**src/rtl/wave_nco_generator_if.sv**
```systemverilog
`default_nettype none
// ============================================================================
// Module      : wave_nco_generator_if
// Description : Control and sample bus of the NCO waveform source. The master
//               side drives enable/sync/frequency/mode and receives samples.
// Revision    : 1.0 - initial release
// ============================================================================
interface wave_nco_generator_if #(
  parameter int OUT_W = 6,
  parameter int FO_W  = 9
);
  logic             en;
  logic             sync;
  logic [FO_W-1:0]  fo;
  logic [1:0]       mode;
  logic [OUT_W-1:0] out_wave;
  logic             out_valid;
  logic             wrap;

  modport master (
    output en, sync, fo, mode,
    input  out_wave, out_valid, wrap
  );

  modport slave (
    input  en, sync, fo, mode,
    output out_wave, out_valid, wrap
  );
endinterface
`default_nettype wire

```
**src/rtl/wave_nco_generator.sv**
```systemverilog
`default_nettype none
// ============================================================================
// Module      : wave_nco_generator
// Description : Phase-accumulator waveform source producing saw-up, saw-down,
//               triangle or square samples. Requested mode is adopted only on
//               an accumulator wrap or a sync, so waveforms never glitch
//               mid-period.
// Revision    : 1.0 - initial release
// ============================================================================
module wave_nco_generator #(
  parameter int OUT_W = 6,
  parameter int ACC_W = 16,
  parameter int FO_W  = 9
) (
  input  wire logic             clk,
  input  wire logic             reset,
  wave_nco_generator_if.slave   bus
);

  localparam logic [1:0] MODE_SAW_UP   = 2'b00;
  localparam logic [1:0] MODE_SAW_DOWN = 2'b01;
  localparam logic [1:0] MODE_TRIANGLE = 2'b10;
  localparam logic [1:0] MODE_SQUARE   = 2'b11;

  logic [ACC_W-1:0] acc_q, acc_d;
  logic [1:0]       mode_act_q, mode_act_d;
  logic [OUT_W-1:0] out_wave_q, out_wave_d;
  logic             out_valid_q, out_valid_d;
  logic             wrap_q, wrap_d;

  logic [ACC_W:0]   sum;
  logic [OUT_W-1:0] p_slice;
  logic [OUT_W-1:0] t_slice;
  logic [OUT_W-1:0] sample;

  // Waveform shaping from the current (pre-increment) phase and active mode
  always_comb begin
    sum     = {1'b0, acc_q} + {{(ACC_W + 1 - FO_W){1'b0}}, bus.fo};
    p_slice = acc_q[ACC_W-1 -: OUT_W];
    // Triangle uses one bit more resolution so each half-period spans full scale
    t_slice = acc_q[ACC_W-2 -: OUT_W];
    sample  = '0;
    case (mode_act_q)
      MODE_SAW_UP:   sample = p_slice;
      MODE_SAW_DOWN: sample = ~p_slice;
      MODE_TRIANGLE: sample = acc_q[ACC_W-1] ? ~t_slice : t_slice;
      MODE_SQUARE:   sample = acc_q[ACC_W-1] ? '0 : {OUT_W{1'b1}};
      default:       sample = '0;
    endcase
  end

  // Next-state selection: sync restarts the phase, en advances it, else hold
  always_comb begin
    acc_d       = acc_q;
    mode_act_d  = mode_act_q;
    out_wave_d  = out_wave_q;
    out_valid_d = 1'b0;
    wrap_d      = 1'b0;
    if (bus.sync) begin
      acc_d      = '0;
      mode_act_d = bus.mode;
      out_wave_d = '0;
    end else if (bus.en) begin
      out_wave_d  = sample;
      acc_d       = sum[ACC_W-1:0];
      wrap_d      = sum[ACC_W];
      out_valid_d = 1'b1;
      // New mode is taken only at a period boundary to keep the output glitch-free
      if (sum[ACC_W]) begin
        mode_act_d = bus.mode;
      end
    end
  end

  // State registers with synchronous reset
  always_ff @(posedge clk) begin
    if (reset) begin
      acc_q       <= '0;
      mode_act_q  <= MODE_SAW_UP;
      out_wave_q  <= '0;
      out_valid_q <= 1'b0;
      wrap_q      <= 1'b0;
    end else begin
      acc_q       <= acc_d;
      mode_act_q  <= mode_act_d;
      out_wave_q  <= out_wave_d;
      out_valid_q <= out_valid_d;
      wrap_q      <= wrap_d;
    end
  end

  assign bus.out_wave  = out_wave_q;
  assign bus.out_valid = out_valid_q;
  assign bus.wrap      = wrap_q;

endmodule
`default_nettype wire

```
**src/flat_wrapper.sv**
```systemverilog
// flat-port wrapper written by rule: the top's interface ports become plain ports
module wave_nco_generator_flat 
#(
  parameter int OUT_W = 6,
  parameter int ACC_W = 16,
  parameter int FO_W  = 9
)
  (clk, reset, bus_en, bus_sync, bus_fo, bus_mode, bus_out_wave, bus_out_valid, bus_wrap);
  wave_nco_generator_if #(.OUT_W(OUT_W), .FO_W(FO_W)) bus_i ();
  input  wire logic clk;
  input  wire logic reset;
  input wire logic [$bits(bus_i.en)-1:0] bus_en;
  input wire logic [$bits(bus_i.sync)-1:0] bus_sync;
  input wire logic [$bits(bus_i.fo)-1:0] bus_fo;
  input wire logic [$bits(bus_i.mode)-1:0] bus_mode;
  output wire logic [$bits(bus_i.out_wave)-1:0] bus_out_wave;
  output wire logic [$bits(bus_i.out_valid)-1:0] bus_out_valid;
  output wire logic [$bits(bus_i.wrap)-1:0] bus_wrap;
  assign bus_i.en = bus_en;
  assign bus_i.sync = bus_sync;
  assign bus_i.fo = bus_fo;
  assign bus_i.mode = bus_mode;
  assign bus_out_wave = bus_i.out_wave;
  assign bus_out_valid = bus_i.out_valid;
  assign bus_wrap = bus_i.wrap;
  wave_nco_generator #(.OUT_W(OUT_W), .ACC_W(ACC_W), .FO_W(FO_W)) u_core (.clk(clk), .reset(reset), .bus(bus_i));
endmodule
```
**config.mk**
```make
export PLATFORM = ihp-sg13g2
export DESIGN_NAME = wave_nco_generator_flat
export DESIGN_NICKNAME = d
export VERILOG_FILES = /design/src/rtl/wave_nco_generator_if.sv /design/src/rtl/wave_nco_generator.sv /design/src/flat_wrapper.sv
export SDC_FILE = /design/constraint.sdc
export NUM_CORES = 1
export LEC_CHECK = 0
export ABC_AREA = 1
export BUFFER_PORTS_ARGS = -buffer_cell sg13g2_buf_2
export CAP_MARGIN = 20
export CORE_MARGIN = 20
export CORE_UTILIZATION = 51
export DETAILED_ROUTE_END_ITERATION = 12
export PLACE_DENSITY_LB_ADDON = 0.15
export SETUP_SLACK_MARGIN = 0.4
export SLEW_MARGIN = 10
export SYNTH_ARGS = -nofsm -noshare
export SYNTH_HDL_FRONTEND = slang
export SYNTH_SLANG_ARGS = --single-unit
```
**constraint.sdc**
```tcl
create_clock -name clk -period 4.1 [get_ports clk]
set_input_delay 0.615 -clock clk [delete_from_list [all_inputs] [get_ports clk]]
set_output_delay 0.615 -clock clk [all_outputs]
set_load 0.01 [all_outputs]
```
==> flow_summary.json, run 1 <==
{
  "tritoncts_clock_tree": "done",
  "track_usage_pct": 5.582,
  "ys_seq_elements": 26,
  "post-cts-setup-buffer-count": 0,
  "yosysWarnings": 1,
  "worst_slew_margin_rel_pct": 88.77,
  "timing.setup.critical_path_class": "input pin to register",
  "die_area_mm2": 0.01287,
  "static-leakage-power_nw": 123.1,
  "hold_bufs_at_cts": 0,
  "whs_path_depth": 2,
  "max_freq_ghz": 0.4678,
  "wl_per_cell_um": 19.29,
  "crit_path_max_fanout": 5,
  "run_status": "complete, no violations",
  "gr-total-overflow": 0,
  "grt_pass1_vias": 1312,
  "pwr_density_cell_mw_per_mm2": 157.6,
  "fp.coreArea_mm2": 0.004964,
  "r2r_start": "u_core.acc_q[0]",
  "clock_power_share_pct": 19.8,
  "clk_pin_slew_worst_paths_ns": 0.05,
  "grt_pass1_wl_um": 7905,
  "n_tap_cell": 0,
  "cell_internal_pwr_mw": 0.4184,
  "number_of_failing_hold_endpoints_at_the_final_stage": 0,
  "num-nets-final": 260,
  "setup_viol_count_final": 0,
  "syn_area_per_cell_um2": 14.49,
  "synth_seq_area_share_pct": 46.28,
  "h-tree-depth": 2,
  "root_buffer": "sg13g2_buf_4",
  "finalWeightedCongestion": 0.4958,
  "worst_hold_path_type": "register to register",
  "vias_after_detailed_routing": 1290,
  "port_buffers": 22,
  "finClkSkew_ns": 0.004341,
  "fanout_violations": 0,
  "end_kind": "register",
  "hpwlAfterDp_um": 3927,
  "initial_core_util_pct": 55.45,
  "final_period_minus_worst_setup_slack_ns": 2.138,
  "power.switching_mw": 0.08737,
  "timing.critical_path.max_delay_family": "simple AND/OR/NAND/NOR gates",
  "worst-path-buf-inv": 1,
  "slowest_stage": "sg13g2_nand3_1",
  "cts.path.max_buffers": 2,
  "final_cells": 245,
  "insertion_delay_ns": 0.20,
  "detail_route.first_pass.iterations": 4,
  "fin_tns_setup_ns": 0,
  "drtIter0Drc": 45,
  "p_sw_share_pct": 17.27,
  "worst_hold_startpoint": "u_core.acc_q[0]",
  "detail_route.vias_per_cell": 5.265,
  "placed_cells_incl_taps": 238,
  "drive_above_1_share_pct": 15.51,
  "cts-resized-gates": 0,
  "seq_power_share_pct": 70.2,
  "timing.rr.end": "u_core.mode_act_q[0]",
  "rsz_0062_raised_after_global_routing": "false",
  "n_fill_cell": 265,
  "cp_data_arrival_time_ns": 2.21,
  "maxCapViolCount": 0,
  "drc": 0,
  "power.ir.vdd_worst_uv": 865.1,
  "boundaryPins": 23,
  "fp.dieW_um": 113.5,
  "timing.critical_path.required_ns": 4.17,
  "finalCritPeriodShare_pct": 52.14,
  "r2r_setup_slack_ns": 2.24,
  "die_h_um": 113.5,
  "reg2reg_depth": 16,
  "antenna_cells_inserted": 0,
  "slowest_delay_ns": 0.22,
  "routed_wl_um": 4725,
  "antenna_violations_before_repair": 0,
  "sequence_of_cells_on_the_critical_path": "buf_2, nand2_2, o21ai_1, nand2_2, nand3_1, nand3_1, nand2_2, nand3_1, nand2_2, nand2_2, nand2_2, nand3_1, nor2b_2, nand3_1, nand3_1, nand2_1, nor2b_1",
  "cts-buffers-inserted": 5,
  "min_delay_worst_endpoint": "u_core.acc_q[0]",
  "max_slew_violation_count": 0,
  "synthCells": 190,
  "synth_area_mm2": 0.002752,
  "setup.worst_path.start_class": "input pin",
  "netlist-cell-type-count": 23,
  "placementRows": 18,
  "postRouteAntennaNets": 0,
  "cts.sinks": 26,
  "syn2layout_area_growth_pct": 16.61,
  "worst_slew_pin_slew_ns": 0.2817,
  "combinationalPowerShare_pct": 10.0,
  "grt_max_degree": 9
}
cell type report:
type	count	area [um2]	area share, %
Sequential cell	26	1274	39.68
Inverter	17	92.53	2.883
Clock buffer	5	72.58	2.261
Timing Repair Buffer	29	250.4	7.801
Clock inverter	2	10.89	0.3392
Tie cell	26	188.7	5.879
Multi-Input combinational cell	140	1321	41.15
cell usage in the layout, fill, tap and decap left out, types with 8 or more instances in the layout:
| master | instances |
|---|---|
| sg13g2_a21oi_1 | 20 |
| sg13g2_buf_2 | 22 |
| sg13g2_dfrbpq_1 | 26 |
| sg13g2_inv_1 | 19 |
| sg13g2_nand2_1 | 23 |
| sg13g2_nand3_1 | 8 |
| sg13g2_nor2_1 | 20 |
| sg13g2_o21ai_1 | 21 |
| sg13g2_tiehi | 26 |
| sg13g2_xnor2_1 | 9 |
metrics by stage:
stage               utilization (%)  setup WS, ns  cell area (um2)  hold slack [ns]  total power [mW]
floorplan                         -         2.099             2934           0.2874            0.3948
global placement              62.98         1.889             3126           0.3034            0.4069
detailed placement            62.98         1.779             3126           0.3096            0.4098
CTS                           64.66         1.985             3210           0.3233            0.5097
global route                  64.66         1.784             3210           0.3448            0.5268
finish                        64.66         1.962             3210           0.3206            0.5059
tightest hold or removal path, cell delays in order (launching register included):
cell             delay [ns]
sg13g2_dfrbpq_1        0.20
sg13g2_a21oi_1         0.05
sg13g2_nor3_1          0.04
per-layer routing:
layer	track usage (%)	share of wire, %	vias up	wire length, um
Metal2	15.51	59	542	2801
Metal3	7.813	40	18	1870
Metal1	-	-	730	-
Metal4	0	1.1	0	52
Metal5	0	0	-	0
registers in the layout, summed over array words and instances (netlist names):
name,count
u_core.bus.wrap,1
u_core.mode_act_q,2
u_core.bus.out_wave,6
u_core.bus.out_valid,1
u_core.acc_q,16
Yosys cell counts (all sizes together):
cell type,instances,area [um2]
nor4,1,10.89
nand2b,4,36.29
or2,2,21.77
nand2,30,243.1
xor2,6,87.09
inv,17,92.53
tiehi,1,7.258
and3,1,12.70
a21o,1,12.70
nor2,21,156.0
dfrbpq,26,1274
o21ai,21,190.5
nor3,7,63.50
xnor2,9,130.6
buf,6,58.06
nand3,8,72.58
a221oi,3,43.55
a21oi,20,181.4
nor2b,6,58.06
cell families (layout without fill, tap and decap cells):
kind of cell / Yosys count / in the layout / synth area share (%)
flip-flops: 26 / 26 / 46.28
AND/OR/NAND/NOR: 80 / 80 / 24.52
AO/OA/AOI/OAI: 45 / 45 / 15.56
other: 1 / 26 / 0.2637
buffers and inverters: 23 / 53 / 5.471
XOR/XNOR: 15 / 15 / 7.910
power groups by stage:
| stage | clock network (mW) | registers [mW] | logic [mW] |
|---|---|---|---|
| after floorplan | 0 | 0.359 | 0.0356 |
| after global placement | 0 | 0.360 | 0.0473 |
| after detailed placement | 0 | 0.360 | 0.0498 |
| after CTS | 0.104 | 0.355 | 0.0501 |
| after global routing | 0.115 | 0.355 | 0.0569 |
| final | 0.100 | 0.355 | 0.0505 |
how the worst max path moves through the flow:
stage / start / endpoint / slack [ns] / cells after the start
after floorplan: bus_fo[0] / u_core.mode_act_q[0] / 2.10 / 16
after global placement: bus_fo[0] / u_core.mode_act_q[1] / 1.89 / 17
after detailed placement: bus_fo[0] / u_core.mode_act_q[0] / 1.78 / 17
after CTS: bus_fo[0] / u_core.mode_act_q[0] / 1.99 / 17
after global routing: bus_fo[0] / u_core.mode_act_q[0] / 1.78 / 17
final: bus_fo[0] / u_core.mode_act_q[0] / 1.96 / 17
Power figures use the tool's default switching activity.
==> run 2: changes to the inputs <==
- ABC_AREA: 1 -> 0
- CORE_ASPECT_RATIO: default -> 1.5
- clock period: 4.1 -> 1.8 ns (I/O delays scaled with it)
==> run 2 against run 1 <==
  * Global-route usage is 0.10 points lower
  * Clock power is 130% higher
  * Flip-flop and latch count stayed put
  * Worst setup slack worse by 1.5 ns
  * Register-to-register slack worse by 1.8 ns
  * Combinational power grew to 2.6 times the previous value
  * Via count is 20% higher
  * Final cell count is 13% higher
==> flow_summary.json, run 2 <==
{
  "synth_seq_area_share_pct": 40.60,
  "r2r_start": "u_core.acc_q[5]",
  "yosysWarnings": 1,
  "area_of_all_placed_cells_without_fillers_mm2": 0.003632,
  "power.switching_mw": 0.2121,
  "hpwlAfterDp_um": 4200,
  "fp.coreArea_mm2": 0.005792,
  "r2r_setup_slack_ns": 0.47,
  "drc": 0,
  "detail_route.vias_per_cell": 5.554,
  "finClkSkew_ns": 0.003669,
  "end_kind": "register",
  "standard_cell_area_after_detailed_placement_mm2": 0.003480,
  "h-tree-depth": 2,
  "boundaryPins": 23,
  "fin_tns_setup_ns": 0,
  "synth_top_cell_by_area": "sg13g2_dfrbpq_1",
  "synthTopCellsByArea": "sg13g2_dfrbpq_1 (41%), sg13g2_o21ai_1 (9.8%), sg13g2_nor2_1 (6.2%)",
  "gr-total-overflow": 0,
  "wl_per_cell_um": 19.05,
  "grt_pass1_vias": 1526,
  "fanout_violations": 0,
  "hold_bufs_at_cts": 0,
  "syn_area_per_cell_um2": 14.39,
  "placementRows": 24,
  "multi_input_area_mm2": 0.001707,
  "timing.critical_path.max_delay_family": "simple AND/OR/NAND/NOR gates",
  "root_buffer": "sg13g2_buf_4",
  "detail_route.first_pass.iterations": 4,
  "setup.worst_path.start_class": "register",
  "slowest_stage": "sg13g2_nand4_1",
  "tritoncts_clock_tree": "done",
  "slowest_delay_ns": 0.28,
  "cell_internal_pwr_mw": 0.9629,
  "ys_seq_elements": 26,
  "synthMostInstantiatedCell": "sg13g2_o21ai_1",
  "finalCritPeriodShare_pct": 74.05,
  "netlist-cell-type-count": 28,
  "finalPower_mw": 1.175,
  "synthDominantCellAreaShare_pct": 40.60,
  "finish.utilization_pct": 62.72,
  "static-leakage-power_nw": 146.1,
  "vias_after_detailed_routing": 1544,
  "routed_wl_um": 5297,
  "syn2layout_area_growth_pct": 15.79,
  "grt_pass1_wl_um": 8510,
  "p_sw_share_pct": 18.05,
  "timing.critical_path.to": "u_core.acc_q[8]",
  "combinationalPowerShare_pct": 11.1,
  "fp.dieW_um": 104.0,
  "max_freq_ghz": 0.7503,
  "die_h_um": 136.1,
  "grt_max_degree": 9,
  "pwr_density_cell_mw_per_mm2": 323.5,
  "synth.cells.most_frequent": "sg13g2_o21ai_1 (34), sg13g2_nor2_1 (27), sg13g2_dfrbpq_1 (26)",
  "n_tap_cell": 0,
  "clk_pin_slew_worst_paths_ns": 0.05,
  "num-nets-final": 293,
  "final_period_minus_worst_setup_slack_ns": 1.333,
  "worst-path-buf-inv": 0,
  "setup_viol_count_final": 0,
  "reg2reg_depth": 7,
  "drtIter0Drc": 78,
  "drive_above_1_share_pct": 13.67,
  "insertion_delay_ns": 0.19,
  "postRouteAntennaNets": 0,
  "port_buffers": 22,
  "timing.rr.end": "u_core.acc_q[8]",
  "antenna_cells_inserted": 0,
  "clock_power_share_pct": 20.0,
  "timing.critical_path.required_ns": 1.88,
  "finalWeightedCongestion": 0.4844,
  "worst_hold_path_type": "register to register",
  "cts.path.max_buffers": 2,
  "cts.sinks": 26,
  "worst_slew_margin_rel_pct": 88.65,
  "sequence_of_cells_on_the_critical_path": "a22oi_1, nor2_1, nand2_1, nand4_1, nand4_1, nand4_1, mux2_1",
  "cp_data_arrival_time_ns": 1.41,
  "track_usage_pct": 5.480,
  "synthCells": 218,
  "worst-path-stages": 7,
  "max_slew_violation_count": 0,
  "largest_register_ff_count": 16,
  "power.ir.vdd_worst_uv": 6843,
  "layout_common_cells": "sg13g2_o21ai_1 (34), sg13g2_tiehi (26), sg13g2_nor2_1 (25)",
  "worst_slew_pin_slew_ns": 0.2846,
  "initial_core_util_pct": 54.17,
  "synth_area_mm2": 0.003137,
  "reg_with_most_ffs": "u_core.acc_q",
  "crit_path_start": "u_core.acc_q[5]",
  "n_fill_cell": 327,
  "run_status": "complete, no violations",
  "timing.setup.critical_path_class": "register to register",
  "rsz_0062_raised_after_global_routing": "true",
  "seq_power_share_pct": 69.0,
  "die_area_mm2": 0.01415,
  "timing.critical_path.mode_cell": "sg13g2_nand4_1",
  "cts-buffers-inserted": 5,
  "final-seq-area_mm2": 0.001277,
  "antenna_violations_before_repair": 0,
  "maxCapViolCount": 0,
  "crit_path_max_fanout": 5,
  "number_of_failing_hold_endpoints_at_the_final_stage": 0,
  "synth-main-ff-cell": "sg13g2_dfrbpq_1",
  "final_common_cell": "sg13g2_o21ai_1"
}
run 2: worst register-to-register path, stage by stage, from the launching register on:
cell             delay [ns]
sg13g2_dfrbpq_1        0.23
sg13g2_a22oi_1         0.13
sg13g2_nor2_1          0.06
sg13g2_nand2_1         0.08
sg13g2_nand4_1         0.28
sg13g2_nand4_1         0.12
sg13g2_nand4_1         0.15
sg13g2_mux2_1          0.17
run 2: cell type report:
class                      count  area share (%)
clock buffer                   5           1.998
clock inverter                 2          0.2997
inverter                       9           1.349
multi-input combinational    171           47.00
sequential                    26           35.16
tie                           26           5.195
timing repair buffer          39           8.991
run 2: worst min-delay path by stage:
stage | startpoint | to | slack [ns] | depth (start not counted)
2_1_floorplan | u_core.acc_q[5] | u_core.acc_q[5] | 0.31 | 2
3_3_place_gp | u_core.bus.out_wave[1] | u_core.bus.out_wave[1] | 0.31 | 2
3_5_place_dp | u_core.bus.out_wave[4] | u_core.bus.out_wave[4] | 0.31 | 2
4_1_cts | bus_fo[0] | u_core.acc_q[0] | 0.32 | 4
5_1_grt | bus_mode[0] | u_core.mode_act_q[0] | 0.32 | 3
6_report | u_core.bus.out_wave[0] | u_core.bus.out_wave[0] | 0.32 | 2
run 2: cells by family (layout without fill, tap and decap cells):
kind of cell / count (synthesis) / after routing / synth area share (%)
other: 1 / 26 / 0.2314
AO/OA/AOI/OAI: 58 / 58 / 17.87
AND/OR/NAND/NOR: 92 / 92 / 25.80
buffers and inverters: 20 / 55 / 5.321
multiplexers: 4 / 4 / 2.314
XOR/XNOR: 17 / 17 / 7.866
flip-flops: 26 / 26 / 40.60
run 2: metrics by stage:
stage                     hold WS (ns)  setup slack, ns  std cells
after floorplan                 0.3070           0.4936        243
after global placement          0.3093           0.2551        265
after detailed placement        0.3098           0.2247        265
after CTS                       0.3223           0.4012        274
after global routing            0.3234           0.3682        278
final                           0.3221           0.4672        278
run 2: power by group through the flow:
stage / sequential (mW) / clock, mW / combinational (mW)
finish: 0.810 / 0.235 / 0.130
detailed placement: 0.821 / 0 / 0.125
floorplan: 0.819 / 0 / 0.0901
global placement: 0.820 / 0 / 0.124
CTS: 0.809 / 0.244 / 0.126
global route: 0.811 / 0.261 / 0.147
run 2: metal layers:
layer / track usage, % / vias to the layer above / wire length [um]
Metal1: - / 859 / -
Metal2: 15.98 / 655 / 3238
Metal3: 7.251 / 30 / 1937
Metal4: 0 / 0 / 120
Metal5: 0 / - / 0
run 2: repair_timing:
item | CTS | global route
setup endpoints to repair | 1 | 11
setup buffers | 2 | 4
gates resized for setup | 0 | 7
pin swaps | 3 | 9
==> run 3: changes to the inputs <==
- ABC_AREA: 0 -> 1
- CORE_ASPECT_RATIO: 1.5 -> default
- clock period: 1.8 -> 1.1 ns (I/O delays scaled with it)
==> run 3 against run 2 <==
  * The run now ends with negative setup slack unresolved
  * Largest power group unchanged
  * Clock skew about the same
  * Die area decreased by 9.0%
  * Final cell count increased by 22%
  * First-iteration DRC count increased by 120%
  * Critical endpoint is now u_core.acc_q[6]
==> flow_summary.json, run 3 (synthesis results as in run 1) <==
{
  "hold_bufs_at_cts": 0,
  "cts.sinks": 26,
  "route.metal4.wl_um": 941,
  "area_of_all_placed_cells_without_fillers_mm2": 0.004199,
  "finalPower_mw": 2.036,
  "antenna_violations_before_repair": 0,
  "setup.worst_path.start_class": "register",
  "timing.setup.critical_path_class": "register to register",
  "syn2layout_area_growth_pct": 52.54,
  "number_of_failing_hold_endpoints_at_the_final_stage": 0,
  "finalCritPeriodShare_pct": 167.1,
  "num-nets-final": 354,
  "seq_power_share_pct": 65.1,
  "clock_power_share_pct": 19.0,
  "track_usage_pct": 7.926,
  "grt_max_degree": 9,
  "dr_wl_metal3_um": 2702,
  "grt_pass1_wl_um": 11070,
  "initial_core_util_pct": 55.45,
  "drtIter0Drc": 170,
  "fp.dieW_um": 113.5,
  "timing.critical_path.max_delay_family": "buffers and inverters",
  "r2r_setup_slack_ns": -0.74,
  "port_buffers": 22,
  "tritoncts_clock_tree": "done",
  "max_slew_violation_count": 0,
  "die_h_um": 113.5,
  "largest_register_ff_count": 16,
  "crit_path_max_fanout": 3,
  "placementRows": 18,
  "timing.rr.end": "u_core.acc_q[6]",
  "slowest_stage": "sg13g2_dfrbpq_2",
  "standard_cell_area_after_detailed_placement_mm2": 0.003436,
  "whs_path_depth": 4,
  "detail_route.vias_per_cell": 5.655,
  "static-leakage-power_nw": 84.68,
  "grt_pass1_vias": 1759,
  "detail_route.first_pass.iterations": 4,
  "n_tap_cell": 0,
  "sequence_of_cells_on_the_critical_path": "nor2_2, o21ai_1, nand2_2, nand3_1, nand3_1, nand2_2, nand3_1, buf_1, buf_1, buf_1, buf_1, buf_2, buf_2, buf_1, buf_1, buf_1, buf_2, nand2b_1, a21oi_2",
  "timing.critical_path.mode_cell": "sg13g2_buf_1",
  "gr-total-overflow": 0,
  "timing.critical_path.required_ns": 1.18,
  "power.switching_mw": 0.3978,
  "wl_per_cell_um": 22.45,
  "boundaryPins": 23,
  "fanout_violations": 0,
  "layout_common_cells": "sg13g2_buf_1 (74), sg13g2_buf_2 (40), sg13g2_tiehi (26), sg13g2_dfrbpq_1 (23), sg13g2_o21ai_1 (21)",
  "cell_internal_pwr_mw": 1.638,
  "drive_above_1_share_pct": 27.73,
  "cts-buffers-inserted": 5,
  "cts.path.max_buffers": 2,
  "vias_after_detailed_routing": 1917,
  "run_status": "complete, but fails checks",
  "routed_wl_um": 7612,
  "maxCapViolCount": 0,
  "cp_data_arrival_time_ns": 1.92,
  "rsz_0062_raised_after_global_routing": "true",
  "r2r_start": "u_core.acc_q[1]",
  "worst_slew_pin_slew_ns": 0.1753,
  "finClkSkew_ns": 0.003396,
  "worst-path-buf-inv": 10,
  "fin_tns_setup_ns": -8.489,
  "worst_hold_path_type": "input pin to register",
  "hpwlAfterDp_um": 4268,
  "clk_pin_slew_worst_paths_ns": 0.05,
  "reg_with_most_ffs": "u_core.acc_q",
  "combinationalPowerShare_pct": 15.9,
  "p_sw_share_pct": 19.54,
  "reg2reg_depth": 19,
  "antenna_cells_inserted": 0,
  "n_fill_cell": 164,
  "root_buffer": "sg13g2_buf_4",
  "final_period_minus_worst_setup_slack_ns": 1.838,
  "fp.coreArea_mm2": 0.004964,
  "worst_slew_margin_rel_pct": 93.01,
  "min_delay_worst_endpoint": "u_core.mode_act_q[1]",
  "pwr_density_cell_mw_per_mm2": 485.0,
  "setup_viol_count_final": 15,
  "postLayoutSetupSlackWorst_ns": -0.7382,
  "insertion_delay_ns": 0.20,
  "metal2Wirelength_um": 3967,
  "end_kind": "register",
  "hold_slack_ns": 0.1720,
  "final_common_cell": "sg13g2_buf_1",
  "die_area_mm2": 0.01287,
  "slowest_delay_ns": 0.21,
  "power.ir.vdd_worst_uv": 6272,
  "h-tree-depth": 2,
  "drc": 0,
  "failed_checks": "negative setup slack",
  "postRouteAntennaNets": 0,
  "finalWeightedCongestion": 0.4956,
  "max_freq_ghz": 0.5440,
  "worst_hold_startpoint": "reset"
}
[run 3: cell type report]
| class | instances | area, um2 | share of cell area, % |
|---|---|---|---|
| repair buffers | 123 | 1107 | 26.36 |
| multi-input cells | 140 | 1441 | 34.31 |
| tie cells | 26 | 188.7 | 4.494 |
| clock inverters | 2 | 10.89 | 0.2593 |
| flip-flops and latches | 26 | 1279 | 30.47 |
| clock buffers | 5 | 72.58 | 1.729 |
| inverters | 17 | 99.79 | 2.377 |
[run 3: per-layer routing]
metal   vias to the layer above  GRT usage (%)  share of wire, %
Metal1                      920              -                 -
Metal2                      842          23.07                52
Metal3                      155          9.302                35
Metal4                        0          1.330                12
Metal5                        -              0                 0
[run 3: how the worst max path moves through the flow]
| stage | from | to | cells past startpoint | slack [ns] |
|---|---|---|---|---|
| after floorplan | u_core.acc_q[0] | u_core.mode_act_q[0] | 16 | -0.47 |
| after global placement | bus_fo[0] | u_core.mode_act_q[1] | 18 | -0.50 |
| after detailed placement | bus_fo[0] | u_core.mode_act_q[0] | 18 | -0.57 |
| after CTS | u_core.acc_q[0] | u_core.mode_act_q[0] | 17 | -0.50 |
| after global routing | u_core.acc_q[1] | u_core.acc_q[6] | 19 | -0.85 |
| final | u_core.acc_q[1] | u_core.acc_q[6] | 19 | -0.74 |
[run 3: through the flow]
stage	utilization, %	cells	setup slack, ns
after detailed placement	69.23	279	-0.5716
final	84.58	339	-0.7382
after global placement	69.23	279	-0.4987
after global routing	84.58	339	-0.8469
after floorplan	-	215	-0.4681
after CTS	80.63	329	-0.4984
[run 3: timing repair]
item                       in CTS  in global routing
pin swaps                      13                 14
setup buffers                  43                 10
setup endpoints to repair      23                 25
resized for setup              35                 29
[run 3: worst register-to-register path, stage delays in order, from the launching register on]
cell and delay (ns):
sg13g2_dfrbpq_2 0.21, sg13g2_nor2_2 0.04, sg13g2_o21ai_1 0.13, sg13g2_nand2_2 0.09, sg13g2_nand3_1 0.07, sg13g2_nand3_1 0.14
sg13g2_nand2_2 0.07, sg13g2_nand3_1 0.15, sg13g2_buf_1 0.11, sg13g2_buf_1 0.06, sg13g2_buf_1 0.06, sg13g2_buf_1 0.06
sg13g2_buf_2 0.07, sg13g2_buf_2 0.07, sg13g2_buf_1 0.06, sg13g2_buf_1 0.07, sg13g2_buf_1 0.07, sg13g2_buf_2 0.08
sg13g2_nand2b_1 0.06, sg13g2_a21oi_2 0.05
[run 3: power by group through the flow]
| stage | sequential (mW) | combinational [mW] | clock (mW) |
|---|---|---|---|
| finish | 1.32 | 0.324 | 0.388 |
| global route | 1.32 | 0.349 | 0.433 |
| CTS | 1.32 | 0.266 | 0.394 |
| detailed placement | 1.34 | 0.213 | 0 |
| global placement | 1.34 | 0.202 | 0 |
| floorplan | 1.34 | 0.136 | 0 |
